--- src/rtl/tx_burst_ctrl.sv ---
// Transmit burst shaper: frames modulator I/Q into bursts with linear ramps and a zero guard.
// Optional ramps are built only when TX_BURST_RAMP_EN is defined; otherwise bursts are pass-through.
module tx_burst_ctrl #(
  parameter int WIDTH            = 16,
  parameter int LEN_WIDTH        = 16,
  parameter int MAX_WINDOW_WIDTH = 8,
  parameter int RAMP_SHIFT       = 3
) (
  input  logic                        clk,
  input  logic                        rst,
  input  logic [LEN_WIDTH-1:0]        TX_BURST_LEN,
  input  logic [MAX_WINDOW_WIDTH-1:0] TX_GUARD,
  input  logic                        burst_start,
  input  logic                        sample_en,
  input  logic signed [WIDTH-1:0]     I_tdata,
  input  logic signed [WIDTH-1:0]     Q_tdata,
  input  logic                        in_tvalid,
  output logic                        in_tready,
  output logic signed [WIDTH-1:0]     I_out,
  output logic signed [WIDTH-1:0]     Q_out,
  output logic                        out_tvalid,
  output logic                        tx_busy,
  output logic                        tx_done,
  output logic                        tx_err,
  output logic                        underrun
);

  localparam logic [2:0] S_IDLE      = 3'd0;
  localparam logic [2:0] S_RAMP_UP   = 3'd1;
  localparam logic [2:0] S_ACTIVE    = 3'd2;
  localparam logic [2:0] S_RAMP_DOWN = 3'd3;
  localparam logic [2:0] S_GUARD     = 3'd4;

  localparam int PW = WIDTH + RAMP_SHIFT + 1;
  localparam logic [RAMP_SHIFT:0]  GAIN_FULL = {1'b1, {RAMP_SHIFT{1'b0}}};
  localparam logic [LEN_WIDTH-1:0] LEN_ONE   = 1;
  localparam logic [LEN_WIDTH-1:0] RAMP_N    = {{(LEN_WIDTH-RAMP_SHIFT-1){1'b0}}, GAIN_FULL};
`ifdef TX_BURST_RAMP_EN
  localparam logic [LEN_WIDTH-1:0] MIN_LEN   = RAMP_N << 1;
`else
  localparam logic [LEN_WIDTH-1:0] MIN_LEN   = LEN_ONE;
`endif

  logic [2:0]                  state_q, state_d;
  logic [LEN_WIDTH-1:0]        rem_q, rem_d;
  logic [LEN_WIDTH-1:0]        len_q, len_d;
  logic [MAX_WINDOW_WIDTH-1:0] guard_q, guard_d;
  logic signed [WIDTH-1:0]     i_out_q, i_out_d, q_out_q, q_out_d;
  logic                        out_tvalid_q;
  logic                        tx_done_q, tx_done_d;
  logic                        tx_err_q, tx_err_d;
  logic                        underrun_q, underrun_d;

  logic                        data_st;
  logic                        burst_end;
  logic [RAMP_SHIFT:0]         gain;
  logic signed [PW-1:0]        gain_s, i_prod, q_prod;
  logic signed [WIDTH-1:0]     i_shaped, q_shaped;

  assign data_st   = (state_q == S_RAMP_UP) || (state_q == S_ACTIVE) || (state_q == S_RAMP_DOWN);
  assign in_tready = sample_en && data_st;

  // rem_q counts down within a state, so ramp gains derive directly from it
  always_comb begin
    case (state_q)
      S_RAMP_UP:   gain = GAIN_FULL - rem_q[RAMP_SHIFT:0];
      S_RAMP_DOWN: gain = rem_q[RAMP_SHIFT:0];
      default:     gain = GAIN_FULL;
    endcase
    gain_s   = $signed(PW'(gain));
    i_prod   = PW'(I_tdata) * gain_s;
    q_prod   = PW'(Q_tdata) * gain_s;
    i_shaped = WIDTH'(i_prod >>> RAMP_SHIFT);
    q_shaped = WIDTH'(q_prod >>> RAMP_SHIFT);
  end

  always_comb begin
    state_d    = state_q;
    rem_d      = rem_q;
    len_d      = len_q;
    guard_d    = guard_q;
    i_out_d    = '0;
    q_out_d    = '0;
    tx_done_d  = 1'b0;
    tx_err_d   = 1'b0;
    underrun_d = 1'b0;
    burst_end  = 1'b0;

    if (sample_en && data_st) begin
      if (in_tvalid) begin
        i_out_d = i_shaped;
        q_out_d = q_shaped;
      end else begin
        underrun_d = 1'b1;
      end
    end

    case (state_q)
      S_IDLE: begin
        if (burst_start) begin
          if (TX_BURST_LEN >= MIN_LEN) begin
            len_d   = TX_BURST_LEN;
            guard_d = TX_GUARD;
`ifdef TX_BURST_RAMP_EN
            state_d = S_RAMP_UP;
            rem_d   = RAMP_N - LEN_ONE;
`else
            state_d = S_ACTIVE;
            rem_d   = TX_BURST_LEN - LEN_ONE;
`endif
          end else begin
            tx_err_d = 1'b1;
          end
        end
      end
      S_RAMP_UP: begin
        if (sample_en) begin
          rem_d = rem_q - LEN_ONE;
          if (rem_q == '0) begin
            if (len_q == MIN_LEN) begin
              state_d = S_RAMP_DOWN;
              rem_d   = RAMP_N - LEN_ONE;
            end else begin
              state_d = S_ACTIVE;
              rem_d   = len_q - MIN_LEN - LEN_ONE;
            end
          end
        end
      end
      S_ACTIVE: begin
        if (sample_en) begin
          rem_d = rem_q - LEN_ONE;
          if (rem_q == '0) begin
`ifdef TX_BURST_RAMP_EN
            state_d = S_RAMP_DOWN;
            rem_d   = RAMP_N - LEN_ONE;
`else
            burst_end = 1'b1;
`endif
          end
        end
      end
      S_RAMP_DOWN: begin
        if (sample_en) begin
          rem_d = rem_q - LEN_ONE;
          if (rem_q == '0) burst_end = 1'b1;
        end
      end
      S_GUARD: begin
        if (sample_en) begin
          rem_d = rem_q - LEN_ONE;
          if (rem_q == '0) begin
            state_d   = S_IDLE;
            tx_done_d = 1'b1;
          end
        end
      end
      default: state_d = S_IDLE;
    endcase

    // with no guard the burst's own last sample carries tx_done
    if (burst_end) begin
      if (guard_q != '0) begin
        state_d = S_GUARD;
        rem_d   = LEN_WIDTH'(guard_q) - LEN_ONE;
      end else begin
        state_d   = S_IDLE;
        tx_done_d = 1'b1;
      end
    end
  end

  always_ff @(posedge clk) begin
    if (rst) begin
      state_q      <= S_IDLE;
      rem_q        <= '0;
      len_q        <= '0;
      guard_q      <= '0;
      i_out_q      <= '0;
      q_out_q      <= '0;
      out_tvalid_q <= 1'b0;
      tx_done_q    <= 1'b0;
      tx_err_q     <= 1'b0;
      underrun_q   <= 1'b0;
    end else begin
      state_q      <= state_d;
      rem_q        <= rem_d;
      len_q        <= len_d;
      guard_q      <= guard_d;
      i_out_q      <= i_out_d;
      q_out_q      <= q_out_d;
      out_tvalid_q <= sample_en;
      tx_done_q    <= tx_done_d;
      tx_err_q     <= tx_err_d;
      underrun_q   <= underrun_d;
    end
  end

  assign I_out      = i_out_q;
  assign Q_out      = q_out_q;
  assign out_tvalid = out_tvalid_q;
  assign tx_busy    = (state_q != S_IDLE);
  assign tx_done    = tx_done_q;
  assign tx_err     = tx_err_q;
  assign underrun   = underrun_q;

endmodule

--- config.mk ---
export PLATFORM = asap7
export DESIGN_NAME = tx_burst_ctrl
export DESIGN_NICKNAME = d
export VERILOG_FILES = /design/src/rtl/tx_burst_ctrl.sv
export SDC_FILE = /design/constraint.sdc
export NUM_CORES = 1
export LEC_CHECK = 0
export ABC_AREA = 1
export BUFFER_PORTS_ARGS = -buffer_cell BUFx2_ASAP7_75t_R
export CORE_MARGIN = 0.75
export CORE_UTILIZATION = 30
export CORNER = BC
export DETAILED_ROUTE_END_ITERATION = 12
export GPL_ROUTABILITY_DRIVEN = 0
export GPL_TIMING_DRIVEN = 0
export PLACE_DENSITY = 0.49
export SETUP_SLACK_MARGIN = 50.0
export SYNTH_ARGS = -nofsm -noshare
export SYNTH_HDL_FRONTEND = slang
export SYNTH_SLANG_ARGS = --single-unit
--- constraint.sdc ---
# times in ps, capacitances in fF
create_clock -name clk -period 550 [get_ports clk]
set_input_delay 55 -clock clk [delete_from_list [all_inputs] [get_ports clk]]
set_output_delay 55 -clock clk [all_outputs]
set_load 10 [all_outputs]
==> results.py, run 1 <==
metrics = {
    "status": {
        "outcome": "completed",
    },
    "die": {
        "row_count": 78,
        "core_um2": 447,
        "dieArea_um2": 518,
        "chipHeight_um": 22.8,
        "dieWidth_um": 22.8,
        "io_pins": 99,
        "start_util": 0.304,
    },
    "power": {
        "powerDensity_nw_per_um2": 4740,
        "power.leakage_uw": 0.106,
        "vdd_ir_drop_max_mv": 2.52,
        "p_total_uw": 725,
    },
    "global_routing": {
        "first_global_vias": 9539,
        "overflow": 0,
        "grt_pass1_wl_mm": 4.79,
        "gr-usage-all-layers": 0.0744,
        "grt_max_degree": 15,
    },
    "layout": {
        "drive_gt1_frac": 0.335,
        "area_growth_syn_to_layout_pct": 12.7,
        "fillerInstances": 2288,
        "final_nets": 1466,
        "antennaDiodeCount": 0,
    },
    "worst_setup_path": {
        "cp.required_ps": 593,
        "worstSetupPathType": "reg -> reg",
        "crit_arrival_ps": 528,
        "startpoint_type": "register",
        "endpoint_kind": "register",
        "crit_fanout": 10,
    },
    "clock_network": {
        "cts_sinks": 79,
        "cts.clk_slew.worst_paths_ps": 20,
        "htreeDepth": 3,
        "hold_buffers": 0,
        "clockRootBuffer": "BUFx4",
        "clk-insertion-delay-late_ps": 55,
        "cts_buffer_depth": 2,
        "tritoncts": "done",
        "cts_made_buffers": 9,
    },
    "synth": {
        "synthArstFlopShare": 0,
        "synth_area_um2": 136,
        "yosysSeqAreaShare": 0.170,
        "yosysTopAreaCellShare": 0.170,
        "synth_ff_type": "DFFHQNx1",
        "synthTopCellsByArea": "DFFHQNx1 (17%), NOR2x1 (10%), FAx1 (8.7%), XOR2x2 (8.3%), AOI21x1 (7.8%)",
        "ys_types": 44,
        "synth_common_cells": "INVx1 (230), NOR2x1 (158), AOI21x1 (91), DFFHQNx1 (79), NAND2x1 (79)",
        "yosysTopAreaCell": "DFFHQNx1",
        "synth_area_per_cell_um2": 0.112,
        "synth.most_common_cell": "INVx1",
        "syn-num-nets": 1330,
        "ys_ff_latch": 79,
        "ys_warn_count": 1,
        "synthCells": 1211,
    },
    "sta": {
        "timing.fmax_ghz": 2.06,
        "worst_slew_pin_slew_ps": 84.0,
        "rsz0062_at_grt": "yes",
        "layout_min_cycle_time_ps": 485,
        "fin_setup_tns_ps": 0,
        "drv_slew": 0,
        "post-route-period-util": 0.881,
        "setup_viol": 0,
        "fin_skew_ps": 4.48,
        "final_hold_viol_count": 0,
        "slew_headroom": 0.737,
    },
    "placement": {
        "port-buffer-count": 98,
        "dp_hpwl_mm": 2.53,
    },
    "routing": {
        "first_iter_violations": 189,
        "via_per_inst": 6.47,
        "wl_per_cell_um": 2.02,
        "drc": 0,
        "wl_m4_um": 166,
        "first_pass_iters": 3,
        "vias": 9754,
        "dr_wl_m3_mm": 1.54,
        "ant_nets": 0,
        "routed_wl_mm": 3.04,
        "m2_length_mm": 1.26,
    },
    "flow_run": {
        "drv_cap": 0,
    },
    "hold_path": {
        "hold_path_class": "in -> reg",
    },
}
==> cell usage in the layout, fill, tap and decap left out, types with 8 or more instances in the layout <==
cell type and count:
AND2x2 65, AND3x1 28, AND4x1 10, AO21x1 64, AOI21x1 91, BUFx2 115
BUFx3 27, BUFx4 9, BUFx6f 10, DFFHQNx1 74, FAx1 58, INVx1 227
INVx2 8, NAND2x1 78, NAND2x2 10, NAND3x1 19, NOR2x1 156, NOR2x2 12
NOR3x1 13, OA211x2 13, OA21x2 68, OAI21x1 55, XNOR2x2 8, XOR2x2 70
==> report_power, final <==
group,leakage [uW],switching [uW],internal [uW]
combinational,0.0907,165,127
clock,0.00184,89.0,93.1
sequential,0.0131,14.9,236
total,0.106,269,456
==> worst max-delay path, cell delays in order, from the launching register on <==
cell      delay (ps)
DFFHQNx2          50
NAND2x2           21
XOR2x2            31
NOR2x2             9
NOR2x2            14
BUFx6f            20
NOR2x1            11
INVx2             11
XOR2x2            29
FAx1              28
INVx1             14
FAx1              36
BUFx3             18
XNOR2x2           28
OR3x1             23
NAND2x1           12
AO21x2            21
AO21x1            20
AO21x2            20
AND3x1            20
NOR2x1             9
XOR2x2            21
NOR2x1             7
==> state kept, by name (all words and copies together), names as in the netlist <==
register / cells
I_out: 16
Q_out: 16
len_q: 16
rem_q: 16
guard_q: 8
state_q: 3
out_tvalid: 1
tx_done: 1
tx_err: 1
underrun: 1
==> path summary, 6_finish.rpt <==
check | end | slack (ps) | depth (start not counted) | start
worst max-delay path | Q_out[12] | 65 | 22 | rem_q[1]
worst min-delay path | underrun | 18 | 3 | in_tvalid
worst max register to register | Q_out[12] | 65 | 22 | rem_q[1]
worst min register to register | rem_q[10] | 51 | 3 | rem_q[10]
==> timing repair <==
item                       CTS  global route
resized for setup            9            13
setup buffers               14            13
pin swaps                    5            16
setup endpoints to repair    9             8
==> cells by family (layout without fill, tap and decap cells) <==
group | after synthesis | count (layout) | synth area share
AO/OA/AOI/OAI | 306 | 306 | 0.245
XOR/XNOR | 80 | 80 | 0.0948
adder cells (fa/ha/maj) | 61 | 61 | 0.0901
buffers and inverters | 268 | 408 | 0.0981
flip-flops | 79 | 79 | 0.170
AND/OR/NAND/NOR | 417 | 417 | 0.302
==> layer usage <==
metal / up-vias / part of all wire / track usage
M3: 296 / 0.51 / 0.156
M5: 0 / 0.025 / 0.0162
M7: - / 0 / 0
M6: 0 / 0 / 0
M4: 55 / 0.055 / 0.0201
M2: 5431 / 0.41 / 0.168
M1: 3972 / - / -
==> layout make-up <==
| cell class | count | area, um^2 | share of cell area |
|---|---|---|---|
| Inverter | 239 | 10.8 | 0.0704 |
| Clock inverter | 3 | 0.262 | 0.00172 |
| Buffer | 29 | 3.00 | 0.0196 |
| Clock buffer | 12 | 1.87 | 0.0122 |
| Tap cell | 156 | 4.55 | 0.0298 |
| Multi-Input combinational cell | 864 | 99.7 | 0.652 |
| Sequential cell | 79 | 23.1 | 0.151 |
| Timing Repair Buffer | 125 | 9.62 | 0.0629 |
==> metrics by stage <==
stage / hold WS, ps / util / area (um^2) / cells / setup WS, ps
after global placement: 47.9 / 0.331 / 148 / 1465 / 4.99
after CTS: 13.3 / 0.339 / 151 / 1494 / 48.3
after detailed placement: 47.9 / 0.331 / 148 / 1465 / 6.94
final: 17.7 / 0.342 / 153 / 1507 / 65.3
after global routing: 12.7 / 0.342 / 153 / 1507 / 45.2
after floorplan: 43.3 / - / 136 / 1211 / 45.8
No activity file was read; power rests on OpenSTA's default activity.
==> inputs of run 2 (changes only) <==
--- a/config.mk
+++ b/config.mk
@@ -6,13 +6,14 @@
 export NUM_CORES = 1
 export LEC_CHECK = 0
 export ABC_AREA = 1
-export BUFFER_PORTS_ARGS = -buffer_cell BUFx2_ASAP7_75t_R
+export BUFFER_PORTS_ARGS = -buffer_cell BUFx3_ASAP7_75t_R
 export CORE_MARGIN = 0.75
 export CORE_UTILIZATION = 30
 export CORNER = BC
 export DETAILED_ROUTE_END_ITERATION = 12
 export GPL_ROUTABILITY_DRIVEN = 0
 export GPL_TIMING_DRIVEN = 0
+export HOLD_SLACK_MARGIN = 2.0
 export PLACE_DENSITY = 0.49
 export SETUP_SLACK_MARGIN = 50.0
 export SYNTH_ARGS = -nofsm -noshare
==> results.py, run 2 (same netlist as run 1, synthesis figures left out) <==
metrics = {
    "worst_setup_path": {
        "crit_arrival_ps": 527,
        "cp_top_family": "simple AND/OR/NAND/NOR gates",
        "slowest_delay_ps": 52,
        "path_cells": "AND2x4, NAND2x2, INVx6, NAND2x2, AND2x4, BUFx12f, BUFx3, NOR2x1, FAx1, INVx1, FAx1, BUFx3, XNOR2x2, OR3x1, NAND2x1, AO21x2, AO21x1, AO21x2, AND3x1, NOR2x1, XOR2x2, NOR2x1",
        "crit_fanout": 10,
        "cp_slowest_cell": "DFFHQNx2",
        "endpoint_kind": "register",
        "worstSetupPathType": "reg -> reg",
        "startpoint_type": "register",
        "r2r_start": "state_q[2]",
        "critical_path.startpoint": "state_q[2]",
        "cpMostUsedCell": "NOR2x1",
        "cp.required_ps": 594,
        "cp.buffers_inverters": 5,
    },
    "clock_network": {
        "cts.clk_slew.worst_paths_ps": 23,
        "cts_sinks": 79,
        "cts_made_buffers": 9,
        "cts_buffer_depth": 2,
        "clockRootBuffer": "BUFx4",
        "clk-insertion-delay-late_ps": 54,
        "tritoncts": "done",
        "htreeDepth": 3,
        "hold_buffers": 0,
    },
    "routing": {
        "vias": 9669,
        "drc": 0,
        "ant_nets": 0,
        "first_iter_violations": 168,
        "wl_per_cell_um": 2.02,
        "routed_wl_mm": 3.05,
        "via_per_inst": 6.42,
        "first_pass_iters": 3,
    },
    "sta": {
        "post-route-period-util": 0.879,
        "timing.fmax_ghz": 2.07,
        "fin_setup_tns_ps": 0,
        "layout_min_cycle_time_ps": 483,
        "final_hold_viol_count": 0,
        "setup_viol": 0,
        "rsz0062_at_grt": "no",
        "worst_slew_pin_slew_ps": 84.6,
        "fin_skew_ps": 3.94,
        "slew_headroom": 0.736,
        "drv_slew": 0,
    },
    "hold_path": {
        "hold_path_class": "in -> reg",
        "worstHoldStart": "rst",
    },
    "layout": {
        "layout_common_cells": "INVx1 (227), NOR2x1 (156), BUFx3 (127)",
        "utilization": 0.345,
        "final_nets": 1465,
        "final_common_cell": "INVx1",
        "antennaDiodeCount": 0,
        "fin_cells": 1507,
        "area_growth_syn_to_layout_pct": 13.6,
        "drive_gt1_frac": 0.335,
    },
    "placement": {
        "port-buffer-count": 98,
        "dp_cells": 1465,
        "dp_hpwl_mm": 2.54,
    },
    "global_routing": {
        "gr-usage-all-layers": 0.0745,
        "grt_max_degree": 16,
        "overflow": 0,
        "first_global_vias": 9366,
        "grt_pass1_wl_mm": 4.77,
    },
    "die": {
        "chipHeight_um": 22.8,
        "core_um2": 447,
        "start_util": 0.304,
        "dieArea_um2": 518,
        "row_count": 78,
        "dieWidth_um": 22.8,
        "io_pins": 99,
    },
    "status": {
        "outcome": "completed",
    },
    "power": {
        "p_total_uw": 719,
        "vdd_ir_drop_max_mv": 1.71,
        "powerDensity_nw_per_um2": 4670,
        "power.leakage_uw": 0.107,
    },
    "flow_run": {
        "drv_cap": 0,
    },
}
[run 2: final timing paths]
check / to / slack [ps] / cells past startpoint
setup reg to reg: Q_out[12] / 67 / 22
hold / removal: out_tvalid / 14 / 2
hold reg to reg: rem_q[10] / 51 / 3
setup / recovery: Q_out[12] / 67 / 22
[run 2: layer usage]
metal,up-vias,wire (um),global-route usage
M2,5360,1230,0.165
M3,291,1580,0.160
M7,-,0,0
M1,3972,-,-
M4,46,174,0.0214
M6,0,0,0
M5,0,60,0.0136
[run 2: area by class of cell]
type / instances / area [um^2]
Fill cell: 2323 / 293
Multi-Input combinational cell: 864 / 99.6
Sequential cell: 79 / 23.1
Timing Repair Buffer: 124 / 10.8
Inverter: 239 / 10.7
Tap cell: 156 / 4.55
Buffer: 29 / 3.06
Clock buffer: 11 / 1.43
Clock inverter: 5 / 0.787
[run 2: what timing repair did]
| action | in CTS | in global routing |
|---|---|---|
| gates cloned | 0 | 0 |
| setup buffers | 13 | 13 |
| endpoints found under the setup margin | 8 | 8 |
| resized for setup | 7 | 11 |
| pin swaps | 6 | 12 |
[run 2: per-stage QoR]
| step | hold WS [ps] | setup slack (ps) | instance area (um^2) |
|---|---|---|---|
| 2_1_floorplan | 43.3 | 45.8 | 136 |
| 3_3_place_gp | 47.7 | 4.93 | 149 |
| 3_5_place_dp | 47.5 | 7.92 | 149 |
| 4_1_cts | 9.65 | 49.0 | 153 |
| 5_1_grt | 8.27 | 48.9 | 154 |
| 6_report | 14.0 | 66.6 | 154 |
[run 2: worst register-to-register path: stages (launching register included)]
cell	delay [ps]
DFFHQNx2	52
AND2x4	21
NAND2x2	18
INVx6	14
NAND2x2	15
AND2x4	16
BUFx12f	15
BUFx3	29
NOR2x1	15
FAx1	30
INVx1	14
FAx1	35
BUFx3	17
XNOR2x2	29
OR3x1	23
NAND2x1	13
AO21x2	21
AO21x1	21
AO21x2	20
AND3x1	20
NOR2x1	9
XOR2x2	21
NOR2x1	7
[run 2: where the power goes]
part           switching (uW)  leakage, uW  internal [uW]
Combinational             165       0.0927            131
Clock                    98.1      0.00166           74.2
Sequential               15.1       0.0131            236
Total                     278        0.107            441
==> inputs of run 3 (changes only) <==
--- a/config.mk
+++ b/config.mk
@@ -6,10 +6,11 @@
 export NUM_CORES = 1
 export LEC_CHECK = 0
 export ABC_AREA = 1
-export BUFFER_PORTS_ARGS = -buffer_cell BUFx3_ASAP7_75t_R
+export BUFFER_PORTS_ARGS = -buffer_cell BUFx2_ASAP7_75t_R
 export CORE_MARGIN = 0.75
 export CORE_UTILIZATION = 30
 export CORNER = BC
+export CTS_BUF_LIST = BUFx4_ASAP7_75t_R BUFx8_ASAP7_75t_R BUFx16f_ASAP7_75t_R
 export DETAILED_ROUTE_END_ITERATION = 12
 export GPL_ROUTABILITY_DRIVEN = 0
 export GPL_TIMING_DRIVEN = 0
==> results.py, run 3 (same netlist as run 1, synthesis figures left out) <==
metrics = {
    "placement": {
        "dp_hpwl_mm": 2.53,
        "port-buffer-count": 98,
        "dpl_worst_slack_ps": 6.94,
        "dp_cells": 1465,
        "place_area_um2": 148,
    },
    "power": {
        "powerDensity_nw_per_um2": 4660,
        "power.leakage_uw": 0.105,
        "vdd_ir_drop_max_mv": 1.80,
    },
    "global_routing": {
        "grt_pass1_wl_mm": 4.80,
        "grt_max_degree": 15,
        "gr-usage-all-layers": 0.0745,
        "overflow": 0,
        "first_global_vias": 9541,
    },
    "sta": {
        "layout_min_cycle_time_ps": 484,
        "worst_slew_pin_slew_ps": 82.7,
        "setup_viol": 0,
        "slew_headroom": 0.742,
        "fin_skew_ps": 3.83,
        "rsz0062_at_grt": "yes",
        "drv_slew": 0,
        "fin_setup_tns_ps": 0,
        "finalWorstSetupSlack_ps": 65.8,
        "timing.fmax_ghz": 2.07,
        "post-route-period-util": 0.880,
        "final_hold_viol_count": 0,
    },
    "flow_run": {
        "drv_cap": 0,
    },
    "hold_path": {
        "hold_path_class": "in -> reg",
    },
    "routing": {
        "drc": 0,
        "ant_nets": 0,
        "m2_length_mm": 1.25,
        "wl_per_cell_um": 2.02,
        "routed_wl_mm": 3.04,
        "first_iter_violations": 221,
        "vias": 9782,
        "dr_wl_m3_mm": 1.54,
        "first_pass_iters": 4,
        "wl_m4_um": 171,
        "via_per_inst": 6.49,
    },
    "clock_network": {
        "cts.clk_slew.worst_paths_ps": 22,
        "clk-insertion-delay-late_ps": 53,
        "cts_sinks": 79,
        "tritoncts": "done",
        "cts_buffer_depth": 2,
        "clockRootBuffer": "BUFx4",
        "cts_made_buffers": 9,
        "hold_buffers": 0,
        "htreeDepth": 3,
    },
    "layout": {
        "final_nets": 1466,
        "drive_gt1_frac": 0.335,
        "area_growth_syn_to_layout_pct": 12.5,
        "final_common_cell": "INVx1",
        "final_cell_area_um2": 153,
        "antennaDiodeCount": 0,
        "fillerInstances": 2290,
        "fin_cells": 1507,
        "layout_common_cells": "INVx1 (227), NOR2x1 (156), BUFx2 (114)",
        "utilization": 0.342,
    },
    "worst_setup_path": {
        "worstSetupPathType": "reg -> reg",
        "cp.required_ps": 594,
        "startpoint_type": "register",
        "crit_fanout": 10,
        "crit_arrival_ps": 528,
        "endpoint_kind": "register",
    },
    "die": {
        "io_pins": 99,
        "start_util": 0.304,
        "row_count": 78,
        "core_um2": 447,
        "dieArea_um2": 518,
        "dieWidth_um": 22.8,
        "chipHeight_um": 22.8,
    },
    "status": {
        "outcome": "completed",
    },
}
==> run 3: cell count changes in the layout (fill, tap and decap cells not counted), sizes merged <==
cell,change
BUF,+2
CKINVDC,-1
INV,-1
==> run 3: final cells by class <==
cell class / count / area (um^2) / share of cell area
Multi-Input combinational cell: 864 / 99.7 / 0.653
Sequential cell: 79 / 23.1 / 0.151
Inverter: 239 / 10.8 / 0.0705
Timing Repair Buffer: 125 / 9.62 / 0.0630
Tap cell: 156 / 4.55 / 0.0298
Buffer: 29 / 3.00 / 0.0197
Clock buffer: 12 / 1.66 / 0.0109
Clock inverter: 3 / 0.262 / 0.00172
==> run 3: path summary, 6_finish.rpt <==
path / from / endpoint / slack, ps / cells past startpoint
worst max register to register: state_q[2] / Q_out[12] / 66 / 22
worst max-delay path: state_q[2] / Q_out[12] / 66 / 22
worst min register to register: rem_q[10] / rem_q[10] / 51 / 3
worst min-delay path: in_tvalid / underrun / 18 / 3
==> run 3: worst max-delay path, stage by stage (launching register included) <==
cell	delay, ps
DFFHQNx2	52
AND2x4	21
NAND2x2	20
INVx6	12
NAND2x2	14
AND2x4	16
BUFx12f	15
BUFx4f	22
NOR2x1	14
FAx1	30
INVx1	14
FAx1	35
BUFx3	18
XNOR2x2	28
OR3x1	23
NAND2x1	13
AO21x2	21
AO21x1	20
AO21x2	20
AND3x1	20
NOR2x1	9
XOR2x2	21
NOR2x1	7
==> run 3: per-layer routing <==
metal | up-vias | global-route usage | share of wire
M5 | 0 | 0.0162 | 0.025
M4 | 55 | 0.0201 | 0.056
M1 | 3972 | - | -
M3 | 310 | 0.156 | 0.51
M2 | 5445 | 0.168 | 0.41
M7 | - | 0 | 0
M6 | 0 | 0 | 0
==> run 3: timing repair <==
item,in CTS,in global routing
setup buffers,14,13
pin swaps,5,16
endpoints found under the setup margin,9,8
gates resized for setup,9,13
==> run 3: metrics by stage <==
stage,hold WS [ps],power [uW]
CTS,13.3,715
global route,12.7,740
detailed placement,47.9,546
floorplan,43.3,502
global placement,47.9,546
finish,17.8,712
==> run 3: where the power goes <==
group          internal [uW]  switching [uW]  leakage (uW)
clock                   79.4            89.3       0.00161
combinational            127             165        0.0907
sequential               236            14.9        0.0131
